Note: the PDK is modified. The flow below ran on ASAP7 with modified .lib files, in which the cells' delays, pin capacitances and power were randomly rescaled. The results are therefore not those of the original ASAP7. The other PDK files (.lef, .gds, wire RC) are unchanged.

==> config.mk <==
export PLATFORM = asap7
export DESIGN_NAME = dropout_mask_gen
export DESIGN_NICKNAME = d
export VERILOG_FILES = /design/src/rtl/dropout_mask_gen.sv
export SDC_FILE = /design/constraint.sdc
export NUM_CORES = 1
export LEC_CHECK = 0
export BC_NLDM_LIB_FILES = /design/modified/asap7sc7p5t_AO_RVT_FF_nldm_211120.lib /design/modified/asap7sc7p5t_INVBUF_RVT_FF_nldm_220122.lib /design/modified/asap7sc7p5t_OA_RVT_FF_nldm_211120.lib /design/modified/asap7sc7p5t_SIMPLE_RVT_FF_nldm_211120.lib /design/modified/asap7sc7p5t_SEQ_RVT_FF_nldm_220123.lib
export BUFFER_PORTS_ARGS = -buffer_cell BUFx2_ASAP7_75t_R
export CORE_UTILIZATION = 40
export CORNER = BC
export DETAILED_ROUTE_END_ITERATION = 8
export PLACE_DENSITY = 0.72
export SLEW_MARGIN = 20
export SYNTH_ARGS = -nofsm -noshare
export SYNTH_HDL_FRONTEND = slang
export SYNTH_SLANG_ARGS = --single-unit
==> constraint.sdc <==
# times in ps, capacitances in fF
create_clock -name clk -period 320 [get_ports clk]
set_clock_uncertainty 15 [all_clocks]
set_input_delay 16 -clock clk [delete_from_list [all_inputs] [get_ports clk]]
set_output_delay 16 -clock clk [all_outputs]
set_load 1 [all_outputs]
==> src/rtl/dropout_mask_gen.sv <==
// LFSR-based dropout keep-mask generator: one 8-bit mask per 8 enabled cycles, valid/ready output.
// Optional keep_count popcount output is built when DROPOUT_MASK_COUNT_EN is defined.
module dropout_mask_gen #(
    parameter logic [15:0] SEED = 16'hACE1,
    parameter logic [15:0] TAPS = 16'hB400
) (
    input  logic        clk,
    input  logic        reset,
    input  logic        ui_ena,
    input  logic [7:0]  rate,
    input  logic        seed_load,
    input  logic [15:0] seed_in,
    input  logic        mask_ready,
    output logic        mask_valid,
    output logic [7:0]  mask,
`ifdef DROPOUT_MASK_COUNT_EN
    output logic [3:0]  keep_count,
`endif
    output logic        busy
);

    typedef enum logic [1:0] {IDLE, GEN, HOLD} state_t;

    state_t      state_q, state_d;
    logic [15:0] lfsr_q, lfsr_d;
    logic [2:0]  lane_q, lane_d;
    logic [6:0]  asm_q, asm_d;
    logic [7:0]  rate_q, rate_d;
    logic [7:0]  mask_q, mask_d;
    logic        mask_valid_q, mask_valid_d;

    logic        out_free;
    logic        load;
    logic [7:0]  thr;
    logic        lane_bit;
    logic [15:0] lfsr_nxt;

    always_comb begin
        state_d      = state_q;
        lfsr_d       = lfsr_q;
        lane_d       = lane_q;
        asm_d        = asm_q;
        rate_d       = rate_q;
        mask_d       = mask_q;
        mask_valid_d = mask_valid_q;
        load         = 1'b0;

        out_free = !mask_valid_q || mask_ready;
        // Lane 0 compares against the live rate, which is latched for lanes 1-7.
        thr      = (lane_q == 3'd0) ? rate : rate_q;
        lane_bit = (lfsr_q[7:0] >= thr);
        lfsr_nxt = (lfsr_q >> 1) ^ (lfsr_q[0] ? TAPS : 16'h0000);

        if (mask_valid_q && mask_ready)
            mask_valid_d = 1'b0;

        if (seed_load) begin
            lfsr_d  = (seed_in == 16'h0000) ? SEED : seed_in;
            lane_d  = 3'd0;
            asm_d   = 7'd0;
            state_d = ui_ena ? GEN : IDLE;
        end else if (ui_ena) begin
            case (state_q)
                IDLE, GEN: begin
                    state_d = GEN;
                    if (lane_q == 3'd0)
                        rate_d = rate;
                    if (lane_q == 3'd7) begin
                        if (out_free) load = 1'b1;
                        else          state_d = HOLD;
                    end else begin
                        asm_d[lane_q] = lane_bit;
                        lfsr_d        = lfsr_nxt;
                        lane_d        = lane_q + 3'd1;
                    end
                end
                HOLD: begin
                    if (out_free) begin
                        load    = 1'b1;
                        state_d = GEN;
                    end
                end
                default: state_d = IDLE;
            endcase
        end else if (state_q == GEN && lane_q == 3'd0) begin
            // Nothing partial is held, so a disabled generator is simply idle.
            state_d = IDLE;
        end

        if (load) begin
            mask_d       = {lane_bit, asm_q};
            mask_valid_d = 1'b1;
            lfsr_d       = lfsr_nxt;
            lane_d       = 3'd0;
            asm_d        = 7'd0;
        end
    end

    always_ff @(posedge clk) begin
        if (reset) begin
            state_q      <= IDLE;
            lfsr_q       <= SEED;
            lane_q       <= 3'd0;
            asm_q        <= 7'd0;
            rate_q       <= 8'd0;
            mask_q       <= 8'd0;
            mask_valid_q <= 1'b0;
        end else begin
            state_q      <= state_d;
            lfsr_q       <= lfsr_d;
            lane_q       <= lane_d;
            asm_q        <= asm_d;
            rate_q       <= rate_d;
            mask_q       <= mask_d;
            mask_valid_q <= mask_valid_d;
        end
    end

`ifdef DROPOUT_MASK_COUNT_EN
    logic [3:0] keep_count_q, keep_count_d;

    always_comb begin
        keep_count_d = keep_count_q;
        if (load)
            keep_count_d = 4'($countones(mask_d));
    end

    always_ff @(posedge clk) begin
        if (reset) keep_count_q <= 4'd0;
        else       keep_count_q <= keep_count_d;
    end

    assign keep_count = keep_count_q;
`endif

    assign mask       = mask_q;
    assign mask_valid = mask_valid_q;
    assign busy       = (state_q != IDLE);

endmodule

==> asap7_excerpts/config.mk <==
# Excerpt of asap7/config.mk
# A value set with ?= is a default, which the design's own settings replace.
export DONT_USE_CELLS          = *x1p*_ASAP7* *xp*_ASAP7*
export DONT_USE_CELLS          += SDF* ICG*
export IO_PLACER_H             ?= M4
export IO_PLACER_V             ?= M5
export PLACE_DENSITY ?= 0.60
export MIN_ROUTING_LAYER       ?= M2
export MIN_CLK_ROUTING_LAYER   ?= M4
export MAX_ROUTING_LAYER       ?= M7
==> asap7_excerpts/tech.lef <==
# Excerpt of asap7/lef/asap7_tech_1x_201209.lef
LAYER M1
  TYPE ROUTING ;
  DIRECTION VERTICAL ;
  PITCH 0.036 ;
  WIDTH 0.018 ;
END M1
LAYER M2
  TYPE ROUTING ;
  DIRECTION HORIZONTAL ;
  WIDTH 0.018 ;
  PITCH 0.045 0.036 ;
END M2
LAYER M3
  TYPE ROUTING ;
  DIRECTION VERTICAL ;
  PITCH 0.036 ;
  WIDTH 0.018 ;
END M3
LAYER M4
  TYPE ROUTING ;
  DIRECTION HORIZONTAL ;
  PITCH 0.048 ;
  WIDTH 0.024 ;
END M4
LAYER M5
  TYPE ROUTING ;
  DIRECTION VERTICAL ;
  PITCH 0.048 ;
  WIDTH 0.024 ;
END M5
LAYER M6
  TYPE ROUTING ;
  DIRECTION HORIZONTAL ;
  PITCH 0.064 ;
  WIDTH 0.032 ;
END M6
LAYER M7
  TYPE ROUTING ;
  DIRECTION VERTICAL ;
  PITCH 0.064 ;
  WIDTH 0.032 ;
  TYPE ROUTING ;
  DIRECTION VERTICAL ;
END M7
# Excerpt of asap7/lef/asap7sc7p5t_28_R_1x_220121a.lef
SITE asap7sc7p5t
  CLASS CORE ;
  SIZE 0.054 BY 0.270 ;
END asap7sc7p5t
==> asap7_excerpts/setRC.tcl <==
# Excerpt of asap7/setRC.tcl
# kohm/um and fF/um, for estimates until the routed wires are extracted.
set_layer_rc -layer M2 -resistance 4.62311E-02 -capacitance 1.84542E-01
set_layer_rc -layer M3 -resistance 3.63251E-02 -capacitance 1.53955E-01
set_layer_rc -layer M4 -resistance 2.03083E-02 -capacitance 1.89434E-01
set_layer_rc -layer M5 -resistance 1.93005E-02 -capacitance 1.71593E-01
set_layer_rc -layer M6 -resistance 1.18619E-02 -capacitance 1.76146E-01
set_layer_rc -layer M7 -resistance 1.25311E-02 -capacitance 1.47030E-01
set_wire_rc -signal -resistance 3.23151E-02 -capacitance 1.73323E-01
set_wire_rc -clock -resistance 5.13971E-02 -capacitance 1.44549E-01
==> asap7_excerpts/modified/cells.lib <==
/* modified .lib: these are not the original PDK's values */
/* Excerpt of the modified library that the flow read. It holds, for a selection of cell families,
   the type with the most instances after synthesis (run 1). It also covers part of the worst setup
   path after synthesis (run 1). Delay tables are given for some arcs of that path, cut to the rows
   and columns near its slews and loads. Where several tables fit an arc's edges, the slowest sets
   its delay; tables that set no delay on this path are left out. The other tables are samples, cut
   to their first index points. Units and nominal conditions, the same in each file, are given once.
   Everything else is left out. */
/* /design/modified/asap7sc7p5t_AO_RVT_FF_nldm_211120.lib (modified) */
library (asap7sc7p5t_AO_RVT_FF_nldm_211120) {
  delay_model : table_lookup;
  capacitive_load_unit (1,ff);
  leakage_power_unit : "1pW";
  time_unit : "1ps";
  voltage_unit : "1V";
  input_threshold_pct_fall : 50;
  input_threshold_pct_rise : 50;
  nom_voltage : 0.77;
  output_threshold_pct_fall : 50;
  output_threshold_pct_rise : 50;
  slew_lower_threshold_pct_fall : 10;
  slew_lower_threshold_pct_rise : 10;
  slew_upper_threshold_pct_fall : 90;
  slew_upper_threshold_pct_rise : 90;
  lu_table_template (delay_template_7x7_x1) {
    variable_1 : input_net_transition;
    variable_2 : total_output_net_capacitance;
  }
  cell (AO21x1_ASAP7_75t_R) {
    area : 0.08748;
    leakage_power () {
      value : 50.8494;
    }
    pin (Y) {
      direction : output;
      function : "(A1 * A2) + (B)";
    }
    pin (A1) {
      direction : input;
      capacitance : 0.644808;
    }
    pin (A2) {
      direction : input;
      capacitance : 0.65954;
    }
    pin (B) {
      direction : input;
      capacitance : 0.659842;
    }
  }
  cell (AOI21x1_ASAP7_75t_R) {
    area : 0.11664;
    pin (Y) {
      direction : output;
      function : "(!A1 * !B) + (!A2 * !B)";
      timing () {
        related_pin : "B";
        timing_sense : negative_unate;
        timing_type : combinational;
        when : "(A1 * !A2)";
        cell_rise (delay_template_7x7_x1) {
          index_1 ("5, 10, 20");
          index_2 ("0.36, 0.72, 1.44");
          values ( \
            "5.46326, 6.28663, 7.86034", \
            "6.68152, 7.50701, 9.09896", \
            "8.39703, 9.49877, 11.4994" \
          );
        }
      }
    }
    pin (A1) {
      direction : input;
      capacitance : 1.28938;
    }
    pin (A2) {
      direction : input;
      capacitance : 1.13336;
    }
    pin (B) {
      direction : input;
      capacitance : 1.29128;
    }
  }
}
/* /design/modified/asap7sc7p5t_INVBUF_RVT_FF_nldm_220122.lib (modified) */
library (asap7sc7p5t_INVBUF_RVT_FF_nldm_211120) {
  lu_table_template (delay_template_7x7_x1) {
    variable_1 : input_net_transition;
    variable_2 : total_output_net_capacitance;
  }
  cell (BUFx2_ASAP7_75t_R) {
    area : 0.0729;
    leakage_power () {
      value : 60.885;
    }
    pin (Y) {
      direction : output;
      function : "A";
    }
    pin (A) {
      direction : input;
      capacitance : 0.738614;
    }
  }
  cell (BUFx6f_ASAP7_75t_R) {
    area : 0.1458;
    pin (Y) {
      direction : output;
      function : "A";
      timing () {
        related_pin : "A";
        timing_sense : positive_unate;
        timing_type : combinational;
        cell_rise (delay_template_7x7_x1) {
          index_1 ("10, 20, 40, 80");
          index_2 ("5.76, 11.52, 23.04");
          values ( \
            "8.95609, 10.7615, 14.1052", \
            "10.5401, 12.3533, 15.7172", \
            "12.7231, 14.5818, 17.9446", \
            "15.5805, 17.5012, 20.8693" \
          );
        }
      }
    }
    pin (A) {
      direction : input;
      capacitance : 1.70644;
    }
  }
  cell (INVx1_ASAP7_75t_R) {
    area : 0.04374;
    leakage_power () {
      value : 12.7203;
    }
    pin (Y) {
      direction : output;
      function : "!A";
      timing () {
        related_pin : "A";
        timing_sense : negative_unate;
        timing_type : combinational;
        cell_rise (delay_template_7x7_x1) {
          index_1 ("5, 10");
          index_2 ("0.72, 1.44, 2.88");
          values ( \
            "3.08884, 4.26332, 6.56316", \
            "3.96784, 5.26345, 7.55292" \
          );
        }
      }
    }
    pin (A) {
      direction : input;
      capacitance : 0.676879;
    }
  }
}
/* /design/modified/asap7sc7p5t_OA_RVT_FF_nldm_211120.lib (modified) */
library (asap7sc7p5t_OA_RVT_FF_nldm_211120) {
  lu_table_template (delay_template_7x7_x1) {
    variable_1 : input_net_transition;
    variable_2 : total_output_net_capacitance;
  }
  power_lut_template (power_template_7x7_x1) {
    variable_1 : input_transition_time;
    variable_2 : total_output_net_capacitance;
  }
  cell (OA211x2_ASAP7_75t_R) {
    area : 0.11664;
    leakage_power () {
      value : 40.6519;
    }
    pin (Y) {
      direction : output;
      function : "(A1 * B * C) + (A2 * B * C)";
      internal_power () {
        related_pin : "C";
        when : "(!A1 * A2 * B)";
        rise_power (power_template_7x7_x1) {
          index_1 ("5, 10, 20");
          index_2 ("1.44, 2.88");
          values ( \
            "0.312014, 0.32017", \
            "0.30912, 0.317001", \
            "0.305529, 0.312186" \
          );
        }
      }
    }
    pin (A1) {
      direction : input;
      capacitance : 0.633164;
    }
    pin (A2) {
      direction : input;
      capacitance : 0.66739;
    }
    pin (B) {
      direction : input;
      capacitance : 0.51131;
    }
    pin (C) {
      direction : input;
      capacitance : 0.523295;
    }
  }
  cell (OAI22x1_ASAP7_75t_R) {
    area : 0.1458;
    pin (Y) {
      direction : output;
      function : "(!A1 * !A2) + (!B1 * !B2)";
      timing () {
        related_pin : "B1";
        timing_sense : negative_unate;
        timing_type : combinational;
        when : "(A1 * !A2 * !B2)";
        cell_fall (delay_template_7x7_x1) {
          index_1 ("5, 10, 20");
          index_2 ("1.44, 2.88");
          values ( \
            "8.40947, 11.1485", \
            "9.3736, 12.1336", \
            "10.9967, 13.9519" \
          );
        }
      }
    }
    pin (A1) {
      direction : input;
      capacitance : 1.40124;
    }
    pin (A2) {
      direction : input;
      capacitance : 1.56217;
    }
    pin (B1) {
      direction : input;
      capacitance : 1.29214;
    }
    pin (B2) {
      direction : input;
      capacitance : 1.46163;
    }
  }
}
/* /design/modified/asap7sc7p5t_SIMPLE_RVT_FF_nldm_211120.lib (modified) */
library (asap7sc7p5t_SIMPLE_RVT_FF_nldm_250407) {
  lu_table_template (delay_template_7x7) {
    variable_1 : input_net_transition;
    variable_2 : total_output_net_capacitance;
  }
  power_lut_template (power_template_7x7) {
    variable_1 : input_transition_time;
    variable_2 : total_output_net_capacitance;
  }
  cell (AND2x2_ASAP7_75t_R) {
    area : 0.08748;
    cell_leakage_power : 49.3503;
    leakage_power () {
      value : 49.3503;
    }
    pin (Y) {
      direction : output;
      function : "(A * B)";
    }
    pin (A) {
      direction : input;
      capacitance : 0.610769;
    }
    pin (B) {
      direction : input;
      capacitance : 0.623172;
    }
  }
  cell (AND5x2_ASAP7_75t_R) {
    area : 0.2916;
    pin (Y) {
      direction : output;
      function : "(A * B * C * D * E)";
      timing () {
        related_pin : "D";
        timing_sense : positive_unate;
        timing_type : combinational;
        cell_rise (delay_template_7x7) {
          index_1 ("10, 20");
          index_2 ("5.76, 11.52, 23.04");
          values ( \
            "29.0092, 36.1754, 48.9602", \
            "30.2664, 37.4349, 50.2211" \
          );
        }
      }
    }
    pin (A) {
      direction : input;
      capacitance : 1.17356;
    }
    pin (B) {
      direction : input;
      capacitance : 1.12169;
    }
    pin (C) {
      direction : input;
      capacitance : 1.15602;
    }
    pin (D) {
      direction : input;
      capacitance : 1.12006;
    }
    pin (E) {
      direction : input;
      capacitance : 1.1074;
    }
  }
  cell (MAJx2_ASAP7_75t_R) {
    area : 0.13122;
    cell_leakage_power : 67.5153;
    leakage_power () {
      value : 67.5153;
    }
    pin (Y) {
      direction : output;
      function : "(A * B) + (A * C) + (B * C)";
      timing () {
        related_pin : "A";
        timing_sense : positive_unate;
        timing_type : combinational;
        cell_rise (delay_template_7x7) {
          index_1 ("5, 10, 20");
          index_2 ("1.44, 2.88");
          values ( \
            "11.7221, 13.5356", \
            "12.7408, 14.5516", \
            "14.7561, 16.5615" \
          );
        }
      }
    }
    pin (A) {
      direction : input;
      capacitance : 0.778905;
    }
    pin (B) {
      direction : input;
      capacitance : 1.47583;
    }
    pin (C) {
      direction : input;
      capacitance : 1.27093;
    }
  }
  cell (NAND2x1_ASAP7_75t_R) {
    area : 0.08748;
    cell_leakage_power : 52.5764;
    leakage_power () {
      value : 52.5764;
    }
    pin (Y) {
      direction : output;
      function : "(!A) + (!B)";
      internal_power () {
        related_pin : "B";
        rise_power (power_template_7x7) {
          index_1 ("5, 10, 20");
          index_2 ("0.72, 1.44");
          values ( \
            "0.297841, 0.325636", \
            "0.271648, 0.295764", \
            "0.262389, 0.276815" \
          );
        }
      }
    }
    pin (A) {
      direction : input;
      capacitance : 0.960292;
    }
    pin (B) {
      direction : input;
      capacitance : 0.961689;
    }
  }
  cell (NAND3x2_ASAP7_75t_R) {
    area : 0.2916;
    pin (Y) {
      direction : output;
      function : "(!A) + (!B) + (!C)";
      timing () {
        related_pin : "C";
        timing_sense : negative_unate;
        timing_type : combinational;
        cell_rise (delay_template_7x7) {
          index_1 ("20, 40");
          index_2 ("5.76, 11.52, 23.04");
          values ( \
            "17.1503, 23.2554, 35.2452", \
            "22.3291, 28.6562, 40.6669" \
          );
        }
      }
    }
    pin (A) {
      direction : input;
      capacitance : 2.57308;
    }
    pin (B) {
      direction : input;
      capacitance : 2.51064;
    }
    pin (C) {
      direction : input;
      capacitance : 2.3294;
    }
  }
  cell (NOR2x1_ASAP7_75t_R) {
    area : 0.08748;
    cell_leakage_power : 23.3952;
    leakage_power () {
      value : 23.3952;
    }
    pin (Y) {
      direction : output;
      function : "(!A * !B)";
      timing () {
        related_pin : "A";
        timing_sense : negative_unate;
        timing_type : combinational;
        cell_rise (delay_template_7x7) {
          index_1 ("5, 10");
          index_2 ("0.72, 1.44");
          values ( \
            "3.70679, 4.73882", \
            "4.37261, 5.43758" \
          );
        }
      }
    }
    pin (A) {
      direction : input;
      capacitance : 1.07855;
    }
    pin (B) {
      direction : input;
      capacitance : 1.09315;
    }
  }
  cell (OR3x1_ASAP7_75t_R) {
    area : 0.08748;
    cell_leakage_power : 30.5788;
    leakage_power () {
      value : 30.5788;
    }
    pin (Y) {
      direction : output;
      function : "(A) + (B) + (C)";
      timing () {
        related_pin : "A";
        timing_sense : positive_unate;
        timing_type : combinational;
        cell_rise (delay_template_7x7) {
          index_1 ("5, 10");
          index_2 ("0.72, 1.44");
          values ( \
            "5.09262, 6.15371", \
            "5.81002, 6.87245" \
          );
        }
      }
    }
    pin (A) {
      direction : input;
      capacitance : 0.647158;
    }
    pin (B) {
      direction : input;
      capacitance : 0.607055;
    }
    pin (C) {
      direction : input;
      capacitance : 0.639805;
    }
  }
  cell (XNOR2x2_ASAP7_75t_R) {
    area : 0.16038;
    cell_leakage_power : 95.7063;
    leakage_power () {
      value : 95.7063;
    }
    pin (Y) {
      direction : output;
      function : "(A * B) + (!A * !B)";
      timing () {
        related_pin : "A";
        timing_sense : non_unate;
        timing_type : combinational;
        cell_rise (delay_template_7x7) {
          index_1 ("5, 10, 20");
          index_2 ("1.44, 2.88, 5.76");
          values ( \
            "17.0029, 18.8622, 22.2003", \
            "17.9504, 19.8141, 23.1488", \
            "19.6086, 21.4699, 24.8132" \
          );
        }
      }
    }
    pin (A) {
      direction : input;
      capacitance : 1.33116;
    }
    pin (B) {
      direction : input;
      capacitance : 1.24764;
    }
  }
}
/* /design/modified/asap7sc7p5t_SEQ_RVT_FF_nldm_220123.lib (modified) */
library (asap7sc7p5t_SEQ_RVT_FF_nldm_220123) {
  lu_table_template (delay_template_7x7) {
    variable_1 : input_net_transition;
    variable_2 : total_output_net_capacitance;
  }
  power_lut_template (passive_power_template_7x1) {
    variable_1 : input_transition_time;
  }
  cell (DFFHQNx1_ASAP7_75t_R) {
    area : 0.2916;
    leakage_power () {
      value : 76.856;
    }
    pin (QN) {
      direction : output;
      function : "IQN";
      timing () {
        related_pin : "CLK";
        timing_sense : non_unate;
        timing_type : rising_edge;
        cell_fall (delay_template_7x7) {
          index_1 ("5, 10");
          index_2 ("5.76, 11.52");
          values ( \
            "31.7681, 41.078", \
            "32.731, 42.0316" \
          );
        }
      }
    }
    pin (CLK) {
      direction : input;
      capacitance : 0.621192;
      internal_power () {
        when : "(!D * !QN)";
        fall_power (passive_power_template_7x1) {
          index_1 ("5, 10");
          values ( \
            "0.795632, 0.78921" \
          );
        }
      }
    }
    pin (D) {
      direction : input;
      capacitance : 0.739406;
    }
    ff (IQN,IQNN) {
      clocked_on : "CLK";
      next_state : "!D";
    }
  }
}
# results with the modified .lib
* Use of the excerpt's cells after synthesis (run 1)
** Instances and area
- DFFHQNx1 :: count 45, area of all instances 13.122 sq um
- NAND2x1 :: count 39, area of all instances 3.412 sq um
- OA211x2 :: count 36, area of all instances 4.199 sq um
- INVx1 :: count 30, area of all instances 1.312 sq um
- OR3x1 :: count 17, area of all instances 1.487 sq um
- AND2x2 :: count 11, area of all instances 0.962 sq um
- AO21x1 :: count 9, area of all instances 0.787 sq um
- NOR2x1 :: count 8, area of all instances 0.700 sq um
- AOI21x1 :: count 7, area of all instances 0.816 sq um
- BUFx2 :: count 7, area of all instances 0.510 sq um
- XNOR2x2 :: count 3, area of all instances 0.481 sq um
- BUFx6f :: count 3, area of all instances 0.437 sq um
- AND5x2 :: count 1, area of all instances 0.292 sq um
- NAND3x2 :: count 1, area of all instances 0.292 sq um
- OAI22x1 :: count 1, area of all instances 0.146 sq um
- MAJx2 :: count 1, area of all instances 0.131 sq um
- other types (22) :: count 70, area of all instances 8.369 sq um
- total :: count 289, area of all instances 37.456 sq um

* Cell delays on the worst setup path before layout (run 1)
No wires, ideal clock.
** Start of the path
- Kind :: register -> register
- Clock arrival at the launching flip-flop :: 0.0 ps
** Arcs
- DFFHQNx1 :: timing arc CLK -> QN, edges rise -> fall, input transition 0.0 ps, fanout 7, output load 7.21 fF, cell delay 33.2 ps, arrival at the output 33.2 ps
- NAND3x2 :: timing arc C -> Y, edges fall -> rise, input transition 28.3 ps, fanout 5, output load 5.76 fF, cell delay 19.3 ps, arrival at the output 52.4 ps
- BUFx6f :: timing arc A -> Y, edges rise -> rise, input transition 23.8 ps, fanout 10, output load 8.63 fF, cell delay 11.9 ps, arrival at the output 64.3 ps
- AO21x2 :: timing arc A2 -> Y, edges rise -> rise, input transition 7.7 ps, fanout 2, output load 2.42 fF, cell delay 14.6 ps, arrival at the output 78.9 ps
- OAI22x1 :: timing arc B1 -> Y, edges rise -> fall, input transition 9.4 ps, fanout 2, output load 2.49 fF, cell delay 11.3 ps, arrival at the output 90.2 ps
- AOI21x1 :: timing arc B -> Y, edges fall -> rise, input transition 19.6 ps, fanout 1, output load 1.12 fF, cell delay 10.5 ps, arrival at the output 100.7 ps
- AND5x2 :: timing arc D -> Y, edges rise -> rise, input transition 12.6 ps, fanout 8, output load 5.11 fF, cell delay 28.5 ps, arrival at the output 129.2 ps
- OA211x2 :: timing arc A1 -> Y, edges rise -> rise, input transition 18.0 ps, fanout 1, output load 0.74 fF, cell delay 20.3 ps, arrival at the output 149.5 ps
** End of the path
- Arrival time :: 149.5 ps
- Required time :: 295.4 ps
- Path slack :: 145.9 ps

# results with the modified .lib
==> results of run 1 <==
[final cells by class]
cell class                 count  share of cell area
multi-input combinational    198              0.4902
tap                           70             0.04650
sequential                    45              0.2989
inverter                      31             0.03188
clock buffer                   5            0.008303
clock inverter                 3             0.01129
timing repair buffer          68              0.1129
[worst max-delay path by stage]
stage	from	to	slack, ps
floorplan	lane_q[2]	asm_q[0]	146
global placement	seed_load	lfsr_q[12]	112
detailed placement	seed_load	lfsr_q[12]	110
CTS	lane_q[2]	lfsr_q[8]	104
global route	lane_q[2]	lfsr_q[8]	92
finish	lane_q[2]	lfsr_q[8]	102
[power groups by stage]
stage	Combinational (mW)	Sequential, mW	Clock, mW
after detailed placement	0.103	0.263	0
after CTS	0.110	0.254	0.120
final	0.110	0.254	0.120
after global routing	0.115	0.255	0.126
after global placement	0.102	0.263	0
after floorplan	0.0911	0.261	0
[critical path: stages, from the launching register on]
cell      delay [ps]
DFFHQNx1          50
OR3x4             15
NOR2x1             5
OA21x2            33
OR3x1             35
OA211x2           38
AOI211x1           9
BUFx2              9
[metrics by stage]
stage	hold slack, ps	cell area [sq um]	worst slack, ps
after detailed placement	12.47	40.85	109.6
after CTS	0.09404	43.83	104.0
after global routing	0.02560	43.90	92.06
after global placement	12.47	40.85	111.7
final	0.1486	43.90	102.1
after floorplan	7.522	37.46	145.9
[layout by cell type, fill, tap and decap left out, types with 3 or more instances in the layout]
cell type,instances
AND2x2,11
OAI21x1,5
AND4x1,6
OA211x2,36
OR3x1,17
OA21x2,5
NOR2x1,8
OR2x2,13
INVx1,30
AOI21x1,7
AOI211x1,8
AO21x1,9
NAND2x1,39
BUFx2,73
XNOR2x2,3
OR4x1,3
INVx4,3
DFFHQNx1,45
AND3x1,6
[state kept, by name (all words and copies together) (netlist names)]
signal / count
asm_q: 7
rate_q: 8
state_q: 2
lfsr_q: 16
lane_q: 3
mask: 8
mask_valid: 1
[per-layer routing]
layer / track usage / vias to the layer above
M5: 0.01622 / 0
M6: 0 / 0
M4: 0.02158 / 32
M3: 0.1216 / 124
M1: - / 1140
M2: 0.1406 / 1448
M7: 0 / -
[kinds of logic after synthesis]
logic type | Yosys count | share of synthesized area
and+or+nand+nor | 113 | 0.2861
AOI/OAI and AO/OA | 81 | 0.2721
xor gates and xnor gates | 3 | 0.01285
buffers and inverters | 46 | 0.07513
DFF | 45 | 0.3503
adders and majority gates | 1 | 0.003503
==> metrics.txt, run 1 <==
Mapped Nets 318; CP Data Arrival Time 227 ps; number of max-cap violations 0; Seq cells post-synth 45; ANT cells 0; Synthesis Warnings 1; Final nets 378; status completed; Final GP Congestion 0.5595; crit path capture type register; Post-CTS Setup Bufs 0; Final TNS setup 0 ps; placed cells 382; total power 0.4837 mW; first-pass GRT wire length 1105 um; CTS resizes 0; Yosys top cell by area DFFHQNx1; Reg area 13.12 sq um; post-layout min period 217.9 ps; Gate Count Post-Synth 289; non-filler cells, final 420; Max VDD drop 2404 uV; Core Box Area 90.83 sq um; PwrDens 11,020 nW/um^2; number of global-route vias before repair 2,611; # fillers 478; Avg Vias per Cell 6.533; hold path endpoint lfsr_q[15]; Num CTS Buffers 5; FF-to-FF setup slack 102 ps; CTS tree built; relative slew slack 0.8020; Slew @ Worst Pin 63.36 ps; startpoint types register; combinational share of power 0.228; DRT Wirelength 690 um; fmax 4590 MHz; leak pwr 14.30 nW; H-tree depth 2; hpwl dp 481.1 um; DR top layer M5; grt ovf 0; M2 Wirelength 286 um; Root Driver BUFx2; clk buf depth 2; DRT antenna net count 0; Critical Path RT 329 ps; routed length on M4 56 um; max-slew violations 0; Yosys top cell area share 0.3503; Reg-to-Reg End lfsr_q[8]; area grow syn2layout 17.21%; initial DRC count 59; Hold Crit Start reset; die area 136.3 sq um; die height 11.68 um; Hold Fails Final Rpt 0; power share of the clock group 0.247; pin count of the biggest net entering global routing 26; asr flop ratio synth 0; clk slew on worst S/H paths 24 ps; drc violations 0; multi-input logic area 21.52 sq um; Net Sw Power 0.1502 mW; Site Rows 35; count leader, synth DFFHQNx1; crit-path max FO 23; num ports 39; final period utilization 0.6809; hold path depth 4; layout cell share with drive strength beyond 1 0.4571; WL/cell 1.643 um; Reg2Reg Depth 7; Synth top cells by count DFFHQNx1 (45), NAND2x1 (39), OA211x2 (36); drt pass-1 iters 3; sequential share of power 0.524; endpoints failing setup 0; Worst-Skew Late Latency 29 ps; M3 wire len 319 um; Via Count 2,744; origin of the critical flop-to-flop path lane_q[2]; Initial Util 0.4124; P_int 0.3335 mW; Mean Syn Cell Area 0.1296 sq um; sequential fraction of the synthesis area 0.3503; RSZ-0062 raised after global routing false; Post-Synthesis Cell Area 37.46 sq um; gr usage total 0.06167; Die Span X 11.68 um; Layout Utilization 0.4833; clk sinks 45; Sw Share 0.3105; port bufs 38; WS Path Type register to register; post-cts hold buffer count 29; worst hold path class input port to register; dominant cells by area after synthesis DFFHQNx1 (35%), OA211x2 (11%), NAND2x1 (9.1%); post-synthesis cell type count 38; Top FF cell, synth DFFHQNx1
No activity file was read; power rests on OpenSTA's default activity.
==> run 2: changes to the inputs <==
==> constraint.sdc (replaced) <==
# times in ps, capacitances in fF
create_clock -name clk -period 220 [get_ports clk]
set_clock_uncertainty 15 [all_clocks]
set_input_delay 11 -clock clk [delete_from_list [all_inputs] [get_ports clk]]
set_output_delay 11 -clock clk [all_outputs]
set_load 1 [all_outputs]
# results with the modified .lib
==> run 2 against run 1 <==
Effect of this change: setup slack got worse by 75 ps; via count rose by 4.0%; sequential share of layout area fell by 0.88 points; combinational power rose by 55%; fmax rose by 13%; final cell count rose by 4.5%; largest cell class unchanged.
==> metrics.txt, run 2 (same netlist as run 1, synthesis figures left out) <==
status completed; startpoint types register; ANT cells 0; Final GP Congestion 0.5568; area grow syn2layout 20.75%; H-tree depth 2; placed cells 387; die height 11.68 um; combinational share of power 0.236; CP peak stage delay 39 ps; WL/cell 1.651 um; clk slew on worst S/H paths 23 ps; first-pass GRT wire length 1190 um; Largest Register lfsr_q; sequential share of power 0.509; Initial Util 0.4124; Layout Utilization 0.4979; Via Count 2,854; gr usage total 0.06716; non-filler cells, final 439; Net Sw Power 0.2163 mW; Core Box Area 90.83 sq um; crit path capture type register; num ports 39; # fillers 476; clk sinks 45; Root Driver BUFx2; max-slew violations 0; number of global-route vias before repair 2,711; drc violations 0; endpoints failing setup 0; final period utilization 0.8752; Final TNS setup 0 ps; layout cell share with drive strength beyond 1 0.4851; clk buf depth 2; FF-to-FF setup slack 27 ps; WS Path Type register to register; CTS resizes 0; Die Span X 11.68 um; slowest CP cell OA211x2; port bufs 38; fmax 5193 MHz; number of max-cap violations 0; PwrDens 15,970 nW/um^2; commonest non-fill, non-tap cells in the layout BUFx2 (87), DFFHQNx1 (45), NAND2x1 (39); CTS tree built; Hold Crit Start seed_in[5]; max reg flops 16; RSZ-0062 raised after global routing false; Critical Path RT 228 ps; Slew @ Worst Pin 66.49 ps; DRT antenna net count 0; Avg Vias per Cell 6.501; worst hold path class input port to register; grt ovf 0; power share of the clock group 0.255; die area 136.3 sq um; DRT Wirelength 725 um; commonest non-fill, non-tap cell in the layout BUFx2; Site Rows 35; Worst-Skew Late Latency 29 ps; leak pwr 15.24 nW; initial DRC count 75; relative slew slack 0.7922; origin of the critical flop-to-flop path lane_q[0]; hpwl dp 493.6 um; Hold Fails Final Rpt 0; CP Data Arrival Time 200 ps; drt pass-1 iters 4; crit-path max FO 23; Critical path origin lane_q[0]; Final nets 397; Reg2Reg Depth 7; P_int 0.5061 mW; Sw Share 0.2994; Worst setup endpoint lfsr_q[9]; pin count of the biggest net entering global routing 25; post-layout min period 192.6 ps; Num CTS Buffers 5; Max VDD drop 4033 uV; Reg-to-Reg End lfsr_q[9]; worst path cell trace BUFx3 -> OR3x4 -> AND2x2 -> OR3x1 -> OA211x2 -> AOI211x1 -> BUFx2
run 2: layout make-up:
class	instances	area, sq um	area share
Multi-Input combinational cell	198	21.52	0.4758
Sequential cell	45	13.12	0.2901
Timing Repair Buffer	87	6.415	0.1418
Tap cell	70	2.041	0.04513
Inverter	31	1.400	0.03095
Clock buffer	6	0.5395	0.01193
Clock inverter	2	0.1895	0.004191
run 2: what timing repair did:
action / in CTS / in global routing
hold endpoints to repair: 27 / 1
setup buffers: 0 / 0
hold buffers: 43 / 1
run 2: power by group through the flow:
stage               clock [mW]  sequential [mW]  combinational [mW]
floorplan                    0            0.380               0.132
global placement             0            0.381               0.151
detailed placement           0            0.381               0.152
CTS                      0.186            0.368               0.169
global route             0.195            0.369               0.177
finish                   0.184            0.368               0.170
run 2: worst min path at each step:
| stage | to | slack, ps | depth (start not counted) |
|---|---|---|---|
| 5_1_grt | lfsr_q[4] | 0.01 | 5 |
| 2_1_floorplan | mask_valid | 3 | 2 |
| 4_1_cts | lfsr_q[4] | 0.04 | 5 |
| 3_5_place_dp | mask_valid | 10 | 3 |
| 6_report | lfsr_q[5] | 0.8 | 4 |
| 3_3_place_gp | mask_valid | 10 | 3 |
run 2: worst max-delay path: cells and delay by family, from the launching register on:
family	cells	cell delay, ps
AND/OR/NAND/NOR	3	62
AO/OA/AOI/OAI	2	48
flip-flops	1	34
buffers and inverters	2	25
run 2: through the flow:
| stage | cell area (sq um) | worst slack (ps) | hold WS (ps) | total power, mW |
|---|---|---|---|---|
| final | 45.23 | 27.45 | 0.8456 | 0.7223 |
| after detailed placement | 41.29 | 35.38 | 10.34 | 0.5331 |
| after global placement | 41.29 | 36.01 | 10.16 | 0.5318 |
| after CTS | 45.15 | 28.79 | 0.03540 | 0.7226 |
| after floorplan | 37.46 | 45.89 | 2.522 | 0.5120 |
| after global routing | 45.23 | 20.95 | 0.01262 | 0.7405 |
run 2: routing by layer:
metal  track usage  vias to the layer above  routed length [um]
M6               0                        0                   0
M1               -                     1178                   -
M3          0.1380                      115                 363
M4         0.02483                       30                  51
M7               0                        -                   0
M2          0.1453                     1531                 285
M5         0.01745                        0                  26
==> run 3: changes to the inputs <==
--- a/config.mk
+++ b/config.mk
@@ -7,6 +7,7 @@
 export LEC_CHECK = 0
 export BC_NLDM_LIB_FILES = /design/modified/asap7sc7p5t_AO_RVT_FF_nldm_211120.lib /design/modified/asap7sc7p5t_INVBUF_RVT_FF_nldm_220122.lib /design/modified/asap7sc7p5t_OA_RVT_FF_nldm_211120.lib /design/modified/asap7sc7p5t_SIMPLE_RVT_FF_nldm_211120.lib /design/modified/asap7sc7p5t_SEQ_RVT_FF_nldm_220123.lib
 export BUFFER_PORTS_ARGS = -buffer_cell BUFx2_ASAP7_75t_R
+export CORE_ASPECT_RATIO = 1.25
 export CORE_UTILIZATION = 40
 export CORNER = BC
 export DETAILED_ROUTE_END_ITERATION = 8
# results with the modified .lib
==> run 3 against run 2 <==
Effect of this change: total power is 3.0% lower; clock-buffer cell count is 1 lower; via count increased by 0.46%; setup slack better by 2.0 ps; wire length decreased by 1.5%; critical path depth did not move; clock power fell by 10%; register-to-register slack improved by 2 ps; fmax rose by 1.1%; largest power group unchanged.
==> metrics.txt, run 3 (same netlist as run 1, synthesis figures left out) <==
layout cell share with drive strength beyond 1 0.4781; status completed; pin count of the biggest net entering global routing 25; clk sinks 45; drc violations 0; WL/cell 1.608 um; grt ovf 0; leak pwr 15.05 nW; drt pass-1 iters 2; number of max-cap violations 0; slowest CP cell OA211x2; PwrDens 15,530 nW/um^2; CP Data Arrival Time 200 ps; area grow syn2layout 20.47%; clk buf depth 2; Avg Vias per Cell 6.457; max-slew violations 0; die height 12.82 um; max reg flops 16; port bufs 38; fmax 5249 MHz; num ports 39; Num CTS Buffers 5; Worst-Skew Late Latency 28 ps; Max VDD drop 4309 uV; post-layout min period 190.5 ps; relative slew slack 0.8045; Critical Path RT 230 ps; first-pass GRT wire length 1199 um; RSZ-0062 raised after global routing false; post-cts hold buffer count 38; WS Path Type register to register; H-tree depth 2; hpwl dp 510.1 um; endpoints failing setup 0; final hold slack 0.3543 ps; Core Box Area 90.41 sq um; worst hold path class input port to register; number of global-route vias before repair 2,786; Largest Register lfsr_q; CTS resizes 0; worst path cell trace BUFx3 -> OR3x4 -> AND2x2 -> OR3x1 -> OA211x2 -> AOI211x1 -> BUFx2; Final TNS setup 0 ps; crit-path max FO 23; CP peak stage delay 38 ps; Via Count 2,867; DRT Wirelength 714 um; crit path capture type register; die area 136.6 sq um; commonest non-fill, non-tap cells in the layout BUFx2 (84), DFFHQNx1 (45), NAND2x1 (39); Initial Util 0.4143; Post-CTS Setup Bufs 0; Die Span X 10.66 um; # fillers 476; ANT cells 0; DRT antenna net count 0; CTS tree built; Final GP Congestion 0.5470; Root Driver BUFx2; gr usage total 0.06571; Site Rows 39; Hold Fails Final Rpt 0; Final nets 394; Slew @ Worst Pin 62.55 ps; startpoint types register; clk slew on worst S/H paths 23 ps; initial DRC count 66; final period utilization 0.8660; commonest non-fill, non-tap cell in the layout BUFx2
run 3: critical path, delay by kind of cell, from the launching register on:
family          cells  cell delay (ps)
compound gates      2               47
buf+inv             2               24
flops               1               34
simple gates        3               64
run 3: layer usage:
layer | global-route usage | vias up | routed length, um
M7 | 0 | - | 0
M6 | 0 | 0 | 0
M5 | 0.02095 | 0 | 22
M4 | 0.01777 | 21 | 55
M3 | 0.1412 | 154 | 359
M2 | 0.1381 | 1520 | 277
M1 | - | 1172 | -
run 3: cell type report:
| type | instances | area, sq um | area share |
|---|---|---|---|
| clock inverters | 3 | 0.2479 | 0.005493 |
| inverters | 31 | 1.400 | 0.03102 |
| well taps | 78 | 2.274 | 0.05040 |
| clock buffers | 5 | 0.3645 | 0.008078 |
| flip-flops and latches | 45 | 13.12 | 0.2908 |
| repair buffers | 84 | 6.197 | 0.1373 |
| multi-input cells | 198 | 21.52 | 0.4769 |
run 3: where the power goes:
| part | switching (mW) | internal (mW) |
|---|---|---|
| sequential | 0.0151 | 0.352 |
| combinational | 0.0718 | 0.0966 |
| clock | 0.127 | 0.0382 |
| total | 0.213 | 0.487 |
run 3: final timing paths:
path	from	endpoint	slack, ps	cells past startpoint
setup reg to reg	lane_q[1]	lfsr_q[9]	29	7
hold reg to reg	lfsr_q[1]	lfsr_q[1]	13	1
setup / recovery	lane_q[1]	lfsr_q[9]	29	7
hold / removal	seed_in[1]	lfsr_q[1]	0.4	5
run 3: per-stage QoR:
step           worst slack, ps  instance area (sq um)    util  total power, mW  std cells
5_1_grt                  24.78                  45.13  0.4991           0.7173        444
4_1_cts                  31.05                  44.91  0.4967           0.7005        441
2_1_floorplan            45.89                  37.46       -           0.5120        289
3_5_place_dp             36.72                  41.52  0.4593           0.5329        395
6_report                 29.48                  45.13  0.4991           0.7006        444
3_3_place_gp             36.96                  41.52  0.4593           0.5317        395
